### src/rtl/fifo_drain_rr.sv
// fifo_drain_rr: round-robin consumer for the four egress FIFOs (ports 4..7) of the
// 4x4 routing switch. Issues one pop per cycle at most, captures the word the
// following cycle and serialises it onto a single tagged output stream, keeping
// per-port saturating word counts and a sticky wrong-destination flag.
module fifo_drain_rr #(
  parameter int unsigned DATA_W = 10,
  parameter int unsigned CNT_W  = 8
) (
  input  logic              clk,
  input  logic              reset,
  input  logic              init,
  input  logic              enable,
  input  logic              empty4,
  input  logic              empty5,
  input  logic              empty6,
  input  logic              empty7,
  input  logic [DATA_W-1:0] data4,
  input  logic [DATA_W-1:0] data5,
  input  logic [DATA_W-1:0] data6,
  input  logic [DATA_W-1:0] data7,
  output logic              pop4,
  output logic              pop5,
  output logic              pop6,
  output logic              pop7,
  output logic [DATA_W-1:0] data_out,
  output logic              valid_out,
  output logic [1:0]        port_out,
  output logic [CNT_W-1:0]  cnt4,
  output logic [CNT_W-1:0]  cnt5,
  output logic [CNT_W-1:0]  cnt6,
  output logic [CNT_W-1:0]  cnt7,
  output logic              err_dest
);

  typedef enum logic {
    StIdle,
    StCap
  } state_e;

  localparam logic [CNT_W-1:0] CntMax = {CNT_W{1'b1}};

  state_e            r_state;
  state_e            w_state_nxt;
  logic [1:0]        r_ptr;
  logic [1:0]        r_cap_idx;

  logic [3:0]        w_empty;
  logic [3:0]        w_cand;
  logic              w_grant_vld;
  logic [1:0]        w_grant_idx;
  logic [3:0]        w_pop;
  logic [DATA_W-1:0] w_cap_data;
  logic [1:0]        w_cap_dest;
  logic              w_can_pop;

  logic [DATA_W-1:0] r_data_out;
  logic [1:0]        r_port_out;
  logic              r_valid_out;
  logic [CNT_W-1:0]  r_cnt [4];
  logic              r_err_dest;

  assign w_empty   = {empty7, empty6, empty5, empty4};
  assign w_can_pop = enable && !reset && !init;

  // Round-robin grant: first non-empty port at or after the pointer, skipping the
  // port popped last cycle because its empty flag has not caught up yet.
  always_comb begin
    w_cand = ~w_empty;
    if (r_state == StCap) begin
      w_cand[r_cap_idx] = 1'b0;
    end
    w_grant_vld = 1'b0;
    w_grant_idx = r_ptr;
    // Descending scan so the smallest offset from the pointer wins.
    for (int k = 3; k >= 0; k--) begin
      if (w_cand[r_ptr + 2'(k)]) begin
        w_grant_vld = 1'b1;
        w_grant_idx = r_ptr + 2'(k);
      end
    end
    if (!w_can_pop) begin
      w_grant_vld = 1'b0;
    end
  end

  // Decode the grant into the one-cycle pop strobes.
  always_comb begin
    w_pop = 4'b0000;
    if (w_grant_vld) begin
      w_pop = 4'b0001 << w_grant_idx;
    end
  end

  assign pop4 = w_pop[0];
  assign pop5 = w_pop[1];
  assign pop6 = w_pop[2];
  assign pop7 = w_pop[3];

  // Next state: a capture is pending exactly when a pop was issued this cycle.
  always_comb begin
    w_state_nxt = StIdle;
    if (w_grant_vld) begin
      w_state_nxt = StCap;
    end
  end

  // Select the read data of the port popped last cycle.
  always_comb begin
    w_cap_data = data4;
    unique case (r_cap_idx)
      2'd0:    w_cap_data = data4;
      2'd1:    w_cap_data = data5;
      2'd2:    w_cap_data = data6;
      2'd3:    w_cap_data = data7;
      default: w_cap_data = data4;
    endcase
    w_cap_dest = w_cap_data[DATA_W-1 -: 2];
  end

  // State, rr pointer and pending-capture index; init drops any pop in flight.
  always_ff @(posedge clk) begin
    if (reset) begin
      r_state   <= StIdle;
      r_ptr     <= 2'd0;
      r_cap_idx <= 2'd0;
    end else if (init) begin
      r_state   <= StIdle;
      r_ptr     <= 2'd0;
    end else begin
      r_state <= w_state_nxt;
      if (w_grant_vld) begin
        r_cap_idx <= w_grant_idx;
        r_ptr     <= w_grant_idx + 2'd1;
      end
    end
  end

  // Output capture register; init keeps the last word but kills valid.
  always_ff @(posedge clk) begin
    if (reset) begin
      r_data_out  <= '0;
      r_port_out  <= 2'd0;
      r_valid_out <= 1'b0;
    end else if (init) begin
      r_valid_out <= 1'b0;
    end else begin
      r_valid_out <= (r_state == StCap);
      if (r_state == StCap) begin
        r_data_out <= w_cap_data;
        r_port_out <= r_cap_idx;
      end
    end
  end

  // Per-port saturating word counters.
  always_ff @(posedge clk) begin
    if (reset || init) begin
      for (int i = 0; i < 4; i++) begin
        r_cnt[i] <= '0;
      end
    end else if (r_state == StCap && r_cnt[r_cap_idx] != CntMax) begin
      r_cnt[r_cap_idx] <= r_cnt[r_cap_idx] + 1'b1;
    end
  end

  // Sticky flag for a word whose destination field disagrees with its source port.
  always_ff @(posedge clk) begin
    if (reset || init) begin
      r_err_dest <= 1'b0;
    end else if (r_state == StCap && w_cap_dest != r_cap_idx) begin
      r_err_dest <= 1'b1;
    end
  end

  assign data_out  = r_data_out;
  assign port_out  = r_port_out;
  assign valid_out = r_valid_out;
  assign cnt4      = r_cnt[0];
  assign cnt5      = r_cnt[1];
  assign cnt6      = r_cnt[2];
  assign cnt7      = r_cnt[3];
  assign err_dest  = r_err_dest;

endmodule

### config.mk
export PLATFORM = asap7
export DESIGN_NAME = fifo_drain_rr
export DESIGN_NICKNAME = d
export VERILOG_FILES = /design/src/rtl/fifo_drain_rr.sv
export SDC_FILE = /design/constraint.sdc
export NUM_CORES = 1
export LEC_CHECK = 0
export BUFFER_PORTS_ARGS = -buffer_cell BUFx2_ASAP7_75t_R
export CAP_MARGIN = 25
export CORE_ASPECT_RATIO = 1.4
export CORE_MARGIN = 1.2
export CORE_UTILIZATION = 50
export CORNER = TC
export CTS_CLUSTER_DIAMETER = 5
export DETAILED_ROUTE_END_ITERATION = 6
export PLACE_DENSITY = 0.87
export REMOVE_ABC_BUFFERS = 1
export SLEW_MARGIN = 25
export SYNTH_ARGS = -nofsm -noshare
export SYNTH_HDL_FRONTEND = slang
export SYNTH_SLANG_ARGS = --single-unit
### constraint.sdc
# times in ps, capacitances in fF
create_clock -name clk -period 480 [get_ports clk]
set_clock_uncertainty 5 [all_clocks]
set_input_delay 96 -clock clk [delete_from_list [all_inputs] [get_ports clk]]
set_output_delay 96 -clock clk [all_outputs]
set_load 0.5 [all_outputs]
**Word-level counts from Yosys, hierarchy flattened**

Memory sizes are Yosys's and may differ from the RTL's. A register that Yosys moved wholly into a read port is not among the register bits.
Cells that the tools add are included.

- Bits in registers: 19
- Latch bits: 0
- RAM bits: 32
- Bits in read-only memories: 0
- Memories kept: 1

Memory list:

| name | depth | bits a word | read ports | clocked after Yosys merged registers in | wr ports | RTL line | RTL |
|---|---|---|---|---|---|---|---|
| r_cnt | 4 | 8 | 5 | 1 | 4 | 59 | `logic [CNT_W-1:0] r_cnt [4];` |

- Add/subtract/negate cells: 5
- $mul: 0
- Div/mod/pow operators: 0
- $lt $le $gt $ge: 6
- Equality and inequality tests: 5
- Shift-type cells: 1
- Multiplexer cells: 33
- Bitwise gates (word level): 4
- Reductions and logical operators: 13

Operators by type and width:

| cell | count |
|---|---|
| case mux 10 bit (4 select lines) | 1 |
| two-way mux 1 bit | 17 |
| < comparator 2 x 3 -> 1 bit (second input constant) | 5 |
| two-way mux 2 bit | 7 |
| adder 8 x 1 -> 8 bit (second input constant) | 1 |
| binary-select mux 1 bit (select 2 bit) | 4 |
| two-way mux 4 bit | 2 |
| two-way mux 8 bit | 1 |
| inequality test 8 bit (second input constant) | 1 |
| NOT 4 bit | 2 |
| OR reduction 8 bit | 1 |
| logical AND 1 bit | 5 |
| adder 2 x 1 -> 2 bit (second input constant) | 2 |
| adder 2 bit (second input constant) | 2 |
| AND 4 bit | 1 |
| == test 2 bit (second input constant) | 2 |
| AND reduction 2 bit | 2 |
| << shifter 1 x 2 -> 4 bit (first input constant) | 1 |
| demux 1 bit (select 2 bit) | 1 |
| == test 2 x 1 -> 1 bit (second input constant) | 1 |
| greater-or-equal comparator 2 x 1 -> 1 bit (second input constant) | 1 |
| logical NOT 1 bit | 2 |
| logical NOT 2 bit | 1 |
| inequality test 2 bit | 1 |
| other kinds (3) | 3 |

**Depth between registers and ports, before layout**

Gate-level depths: netlist of run 1.

- Depth in word-level cells: 17
- Depth in mapped cells: 9

**Least setup slack after synthesis of run 1**

Ideal clock, no wire load.

- Path kind: input -> output
- Start: input port empty5
- End: output port pop7
- Arrival: 250.3 ps
- Data required time: 379.0 ps
- Path slack: 128.7 ps
- Stages: 6
- Path through: INVx1 > OA31x2 > OR4x1 > NAND3x2 > OR2x2 > NOR2x1

- Cells in the longest elaborated chain, start to end: 11
- Elaborated cells on any way between the ends: 22
- Classes of those cells: 1 x shift; 19 x mux; 2 x bitwise

RTL lines:

| element | RTL line | RTL |
|---|---|---|
| start: declaration | 14 | `input logic empty5,` |
| NOT 4 bit * | 68 | `w_cand = ~w_empty;` |
| AND 4 bit (no line) | - |  |
| two-way mux 4 bit * | 69 | `if (r_state == StCap) begin` |
| binary-select mux 1 bit (select 2 bit) | 76 | `if (w_cand[r_ptr + 2'(k)]) begin` |
| two-way mux 1 bit (implied by the code) | 76 |  |
| two-way mux 2 bit / two-way mux 1 bit (equally long branches) (4 in series) | 76 |  |
| << shifter 1 x 2 -> 4 bit / two-way mux 1 bit (equally long branches) | 90, 81 |  |
| two-way mux 4 bit * | 89 | `if (w_grant_vld) begin` |
| end: declaration | 24 | `output logic pop7,` |

Mark *: on every way between the ends. The rest lies on a longest branch, timed or not. The select of a mux whose other input is x is not followed.

**Worst setup path after layout of run 1**

- Start: register r_cap_idx[0]
- End: output port pop7

- Cells in the longest elaborated chain, start to end: 15
- Elaborated cells on any way between the ends: 27
- Classes of those cells: 2 x order compare; 1 x shift; 21 x mux; 2 x bitwise; 1 x reduce/logical

RTL lines:

| element | RTL line | RTL |
|---|---|---|
| start: declaration | 45 | `logic [1:0] r_cap_idx;` |
| start signal: assignment | 132 | `r_cap_idx <= w_grant_idx;` |
| < comparator 2 x 3 -> 1 bit (implied by the code) / greater-or-equal comparator 2 x 1 -> 1 bit (equally long branches) | 70 | `w_cand[r_cap_idx] = 1'b0;` |
| logical AND 1 bit (implied by the code) | 70 |  |
| two-way mux 1 bit (implied by the code) | 70 |  |
| demux 1 bit (select 2 bit) * | 70 |  |
| NOT 4 bit (no line) * | - |  |
| AND 4 bit (no line) * | - |  |
| two-way mux 4 bit * | 69 |  |
| binary-select mux 1 bit (select 2 bit) | 76 |  |
| two-way mux 1 bit (implied by the code) | 76 |  |
| two-way mux 2 bit / two-way mux 1 bit (equally long branches) (4 in series) | 76 |  |
| << shifter 1 x 2 -> 4 bit / two-way mux 1 bit (equally long branches) | 90, 81 |  |
| two-way mux 4 bit * | 89 |  |

Marks and branches as above.

==> results of run 1 <==
==> registers in the layout (all words and copies together), names as in the netlist, named ones only <==
| name | count |
|---|---|
| valid_out | 1 |
| port_out | 2 |
| r_state | 1 |
| data_out | 10 |
| r_cnt | 32 |
| r_cap_idx | 2 |
| r_ptr | 2 |
| err_dest | 1 |
==> cells by family after synthesis <==
kind of cell    count (synthesis)
buf+inv                        90
simple gates                   91
xor+xnor                        4
flops                          53
compound gates                137
==> cells in the mapped netlist, types with 5 or more instances <==
cell type and number:
NAND2x1 34, AND2x2 16, OR3x1 7, BUFx3 5
AO222x2 6, AO21x1 37, INVx1 64, AO31x2 5
DFFHQNx1 53, NOR2x1 15, AO32x1 12, OA211x2 52
OR2x2 6, OAI21x1 5, BUFx6f 5, BUFx2 13
==> report_power, final <==
part	internal [mW]	switching [mW]	leakage, nW
logic	0.0191	0.0186	40.5
registers	0.133	0.00211	11.6
clock network	0.0437	0.0412	1.45
total	0.196	0.0619	53.6
==> routing by layer <==
metal / wire length (um) / up-vias
M1: - / 1480
M6: 0 / 0
M7: 0 / -
M5: 28 / 0
M3: 538 / 241
M2: 356 / 2011
M4: 133 / 36
==> worst max path at each step <==
stage	cells after the start	to	slack, ps	from
finish	7	pop7	39	r_cap_idx[0]
global route	7	pop7	29	r_cap_idx[0]
CTS	7	pop7	38	r_cap_idx[0]
detailed placement	8	pop7	86	empty5
global placement	8	pop7	88	empty5
floorplan	6	pop7	9	r_cap_idx[1]
==> per-stage QoR <==
step / cells / power (mW) / utilization [%]
2_1_floorplan: 352 / 0.165 / -
3_3_place_gp: 537 / 0.178 / 60.6
4_1_cts: 545 / 0.258 / 61.8
6_report: 545 / 0.257 / 61.8
3_5_place_dp: 537 / 0.178 / 60.6
5_1_grt: 545 / 0.264 / 61.8
==> layout make-up <==
type	count	area [um^2]
repair buffers	103	7.60
flip-flops and latches	53	15.5
multi-input cells	232	25.9
clock buffers	8	1.09
inverters	67	3.00
fillers	507	34.2
well taps	82	2.39
==> reports/summary.txt, run 1 <==
Post-synthesis xor/xnor area fraction -> 1.38%
Pin count of the biggest net entering global routing -> 35
Max_slew headroom -> 60.4%
First-pass GRT wire length -> 1710 um
Pleak -> 53.6 nW
Hold Startpoint -> reset
Chip height -> 13.8 um
R2R depth -> 7
Sink Count -> 53
Crit start category -> register
Core region area -> 89.7 um^2
Power per Cell Area -> 4640 nW/um^2
Cell depth of the worst hold path -> 2
Largest area contributor in the netlist -> DFFHQNx1
Hold buffers post-CTS -> 0
Tot GR Track Use -> 8.90%
WHS -> 46.9 ps
Port Buffer Count -> 97
Chip Width -> 10.5 um
Post-DRT Antenna Nets -> 0
Setup CP Type -> reg -> out
Total CTS buffers -> 5
Commonest non-fill, non-tap cells in the layout -> 99 x BUFx2, 64 x INVx1, 53 x DFFHQNx1
Rows -> 41
Synth cell types -> 37
Initial DRC count -> 72
Layout area overhead -> 19.3%
Routed len/inst -> 1.94 um
RR Endpoint -> r_cnt[3][2]
Max-Cap Viols -> 0
Design area -> 55.4 um^2
Peak VDD IR -> 1.63 mV
Most common flop cell mapped by yosys -> DFFHQNx1
Post-Synthesis Cell Area -> 46.5 um^2
Vias in the first global route -> 3558
Pre-CTS setup slack -> 86.0 ps
Slew @ Worst Pin -> 127 ps
Critical Path RT -> 379 ps
Yosys top cell area share -> 33.3%
Final setup margin -> 39.3 ps
CP max FO -> 10
RSZ-0062 raised after global routing -> false
M4 Track Usage GR -> 4.19%
Drt first pass iters -> 4
Post-synthesis adder-cell area fraction -> 0%
Initial Util -> 51.8%
CTS tree -> done
Remaining Overflow, GRT -> 0
Fin. Hold Viols -> 0
Crit end category -> output pin
GRT busiest layer -> M3
Clock Pin Slew Worst Setup and Hold Paths -> 28 ps
DIE AREA -> 146 um^2
Share of post-route cells with drive strength above 1 -> 47.3%
Final setup fails -> 0
Post-synthesis average cell area -> 0.124 um^2
F_max -> 2270 MHz
Area contributors post-synth -> DFFHQNx1 33%, OA211x2 13%, AO21x1 7.0%
Post-cts gate resize count -> 0
Critical-path cell list -> AND2x2 -> AOI21x1 -> OR4x1 -> NAND3x2 -> OR2x2 -> NOR2x1 -> BUFx2
Status -> complete, no violations
DRC -> 0
Hold path endpoint -> r_cap_idx[1]
R2r setup slk -> 82 ps
I/O pins -> 98
Slowest Stage Delay on Critical Path -> 76 ps
Post-synthesis sequential area ratio -> 33.3%
Most common cell after layout, fill and taps aside -> BUFx2
Antenna diodes -> 0
Root buffer cell -> BUFx4
FF+latch count, synth -> 53
Number of setup buffers added after CTS -> 0
Layout Nets -> 510
Setup_tns -> 0 ps
Top Family by Delay on Critical Path -> simple AND/OR/NAND/NOR gates
Final min period -> 441 ps
Via count -> 3768
Compound-cell area share of the yosys netlist -> 35.6%
Clock tree buffer depth -> 2
Cell count after synthesis -> 375
Bufs and invs on worst path -> 1
Placer's final routability congestion estimate -> 0.616
Final slew viol count -> 0
Worst-Skew Late Latency -> 61 ps
Simple-gate share of the synthesized area -> 18.7%
DR vias/cell -> 6.91
Slowest-stage cell, CP -> DFFHQNx1
Yosys warnings -> 1
Grt M2 use -> 17.8%
Final Cycle Share -> 91.8%
Htree depth -> 2
M3 Use GR -> 19.0%
Detailed Place HPWL -> 847 um
Hold crit path type -> in -> reg
Post-DP Area -> 54.3 um^2
Crit path DAT -> 340 ps
DRT Wirelength -> 1060 um
Synth async-reset ratio -> 0%
Largest family of logic cells by synthesized area -> compound AO/OA/AOI/OAI gates
Power figures use the tool's default switching activity.
==> inputs of run 2 (changes only) <==
- PLACE_DENSITY: 0.87 -> 0.78
==> reports/summary.txt, run 2 (synthesis results as in run 1) <==
Max-Cap Viols -> 0 (unchanged)
Combinational share of power -> 15.4% (+0.7 points)
Tot GR Track Use -> 8.84% (-0.062 points)
Max_slew headroom -> 68.8% (+8.3 points)
NetSw -> 0.0630 mW (+1.8%)
Detailed Place HPWL -> 850 um (+0.33%)
Share of post-route cells with drive strength above 1 -> 47.4% (+0.11 points)
Port Buffer Count -> 97 (unchanged)
Hold buffers post-CTS -> 0 (unchanged)
Hold Startpoint -> reset
Drt first pass iters -> 4 (unchanged)
Initial Util -> 51.8% (unchanged)
Most common cell after layout, fill and taps aside -> BUFx2
Routed M3 length -> 544 um (+1.1%)
Crit start category -> register
Sw frac -> 25.8% (+1.7 points)
Chip Width -> 10.5 um (unchanged)
CP max FO -> 6 (-4)
Hold crit path type -> in -> reg
Fin util -> 61.7% (-0.16 points)
Critical Path RT -> 379 ps (about the same)
CTS tree -> done
Initial DRC count -> 83 (+15%)
R2r setup slk -> 86 ps (+4 ps)
Via count -> 3708 (-1.6%)
Chip height -> 13.8 um (unchanged)
Htree depth -> 2 (unchanged)
Final setup fails -> 0 (unchanged)
Fin. Hold Viols -> 0 (unchanged)
Sequential share of power -> 55.2% (+2.8 points)
Final Cycle Share -> 92.1% (+0.23 points)
Pleak -> 53.4 nW (-0.36%)
DRC -> 0 (unchanged)
Cell depth of the worst hold path -> 2 (unchanged)
DR WL M4 -> 116 um (-13%)
R2R depth -> 8 (+1)
DRT Wirelength -> 1060 um (-0.19%)
Rows -> 41 (unchanged)
Peak VDD IR -> 1.55 mV (-4.9%)
Post-DP Area -> 54.4 um^2 (+0.16%)
Worst-Skew Late Latency -> 59 ps (about the same)
Final slew viol count -> 0 (unchanged)
Setup CP Type -> reg -> out
Final min period -> 442 ps (+1.10 ps)
Vias in the first global route -> 3632 (+2.1%)
First-pass GRT wire length -> 1690 um (-1.1%)
Pin count of the biggest net entering global routing -> 35 (unchanged)
Commonest non-fill, non-tap cells in the layout -> 97 x BUFx2, 64 x INVx1, 53 x DFFHQNx1
Power per Cell Area -> 4420 nW/um^2 (-4.9%)
Pwr Total -> 0.244 mW (-5.1%)
Layout Nets -> 511 (+0.20%)
Layout area overhead -> 19.0%
Crit path DAT -> 341 ps (about the same)
Routed len/inst -> 1.93 um (-0.37%)
DR vias/cell -> 6.79 (-1.8%)
Slowest Stage Delay on Critical Path -> 77 ps (about the same)
Multi-input combinational cell area -> 25.9 um^2 (unchanged)
Placer's final routability congestion estimate -> 0.628 (+2.0%)
Fillers -> 534 (+5.3%)
I/O pins -> 98 (unchanged)
Clock tree buffer depth -> 2 (unchanged)
Post-DRT Antenna Nets -> 0 (unchanged)
Sink Count -> 53 (unchanged)
Root buffer cell -> BUFx4
Total CTS buffers -> 5 (unchanged)
Largest register FFs -> 32 (unchanged)
Crit end category -> output pin
RSZ-0062 raised after global routing -> false
RR Endpoint -> r_cnt[3][0]
Post-cts gate resize count -> 0 (unchanged)
WL M2 -> 353 um (-0.84%)
F_max -> 2260 MHz (-0.25%)
Clock Pin Slew Worst Setup and Hold Paths -> 29 ps (+2 ps)
Antenna diodes -> 0 (unchanged)
Remaining Overflow, GRT -> 0 (unchanged)
Design area -> 55.3 um^2 (-0.26%)
Setup_tns -> 0 ps (unchanged)
Core region area -> 89.7 um^2 (unchanged)
Slowest-stage cell, CP -> DFFHQNx1
Critical-path cell list -> OR3x1 -> AND2x2 -> OR4x1 -> NAND3x2 -> OR2x2 -> NOR2x1 -> BUFx2
Status -> complete, no violations
Reg area -> 15.5 um^2 (unchanged)
Number of setup buffers added after CTS -> 0 (unchanged)
DIE AREA -> 146 um^2 (unchanged)
Internal Pwr Total -> 0.181 mW (-7.3%)
Slew @ Worst Pin -> 100 ps (-26.6 ps)
Register with the most flip-flops -> r_cnt
Part of the power in the clock network -> 29.4% (-3.6 points)
==> run 2: cell count changes in the layout (fill, tap and decap cells not counted) <==
cell,delta
BUFx2,-2
INVx3,+2
BUFx3,+1
BUFx24,-1
BUFx10,+1
==> run 2: worst max path at each step <==
stage	startpoint	end	slack, ps	cells past startpoint
after floorplan	r_cap_idx[1]	pop7	9	6
after global placement	empty5	pop7	88	8
after detailed placement	empty5	pop7	85	8
after CTS	r_state	pop7	36	7
after global routing	r_cap_idx[0]	pop7	27	7
final	r_state	pop7	38	7
==> run 2: cell type report <==
cell class / count / area share [%]
tap: 82 / 4.32
timing repair buffer: 104 / 13.9
clock inverter: 2 / 0.264
inverter: 67 / 5.43
sequential: 53 / 28.0
clock buffer: 6 / 1.29
multi-input combinational: 232 / 46.8
==> run 2: per-layer routing <==
metal / share of wire, % / global-route usage [%] / vias to the layer above
M1: - / - / 1481
M2: 33 / 17.3 / 1954
M3: 52 / 19.0 / 227
M4: 11 / 3.55 / 46
M5: 3.9 / 2.98 / 0
M6: 0 / 0 / 0
M7: 0 / 0 / -
==> run 2: power by group through the flow <==
stage          Sequential [mW]  Clock [mW]  Combinational (mW)
6_report                 0.135      0.0719              0.0376
5_1_grt                  0.135      0.0761              0.0393
4_1_cts                  0.135      0.0724              0.0376
3_5_place_dp             0.141           0              0.0375
3_3_place_gp             0.141           0              0.0371
2_1_floorplan            0.142           0              0.0238
==> run 2: metrics by stage <==
step / cells / hold slack, ps / worst slack (ps)
floorplan: 352 / 57.9 / 9.32
global placement: 538 / 58.3 / 87.8
detailed placement: 538 / 58.7 / 85.0
CTS: 546 / 44.4 / 36.5
global route: 546 / 43.8 / 26.6
finish: 546 / 45.8 / 38.2
==> run 2: critical path, delay by kind of cell (launching register included) <==
family	cells	cell delay, ps
buffers and inverters	1	20
DFF	1	77
and+or+nand+nor	6	183
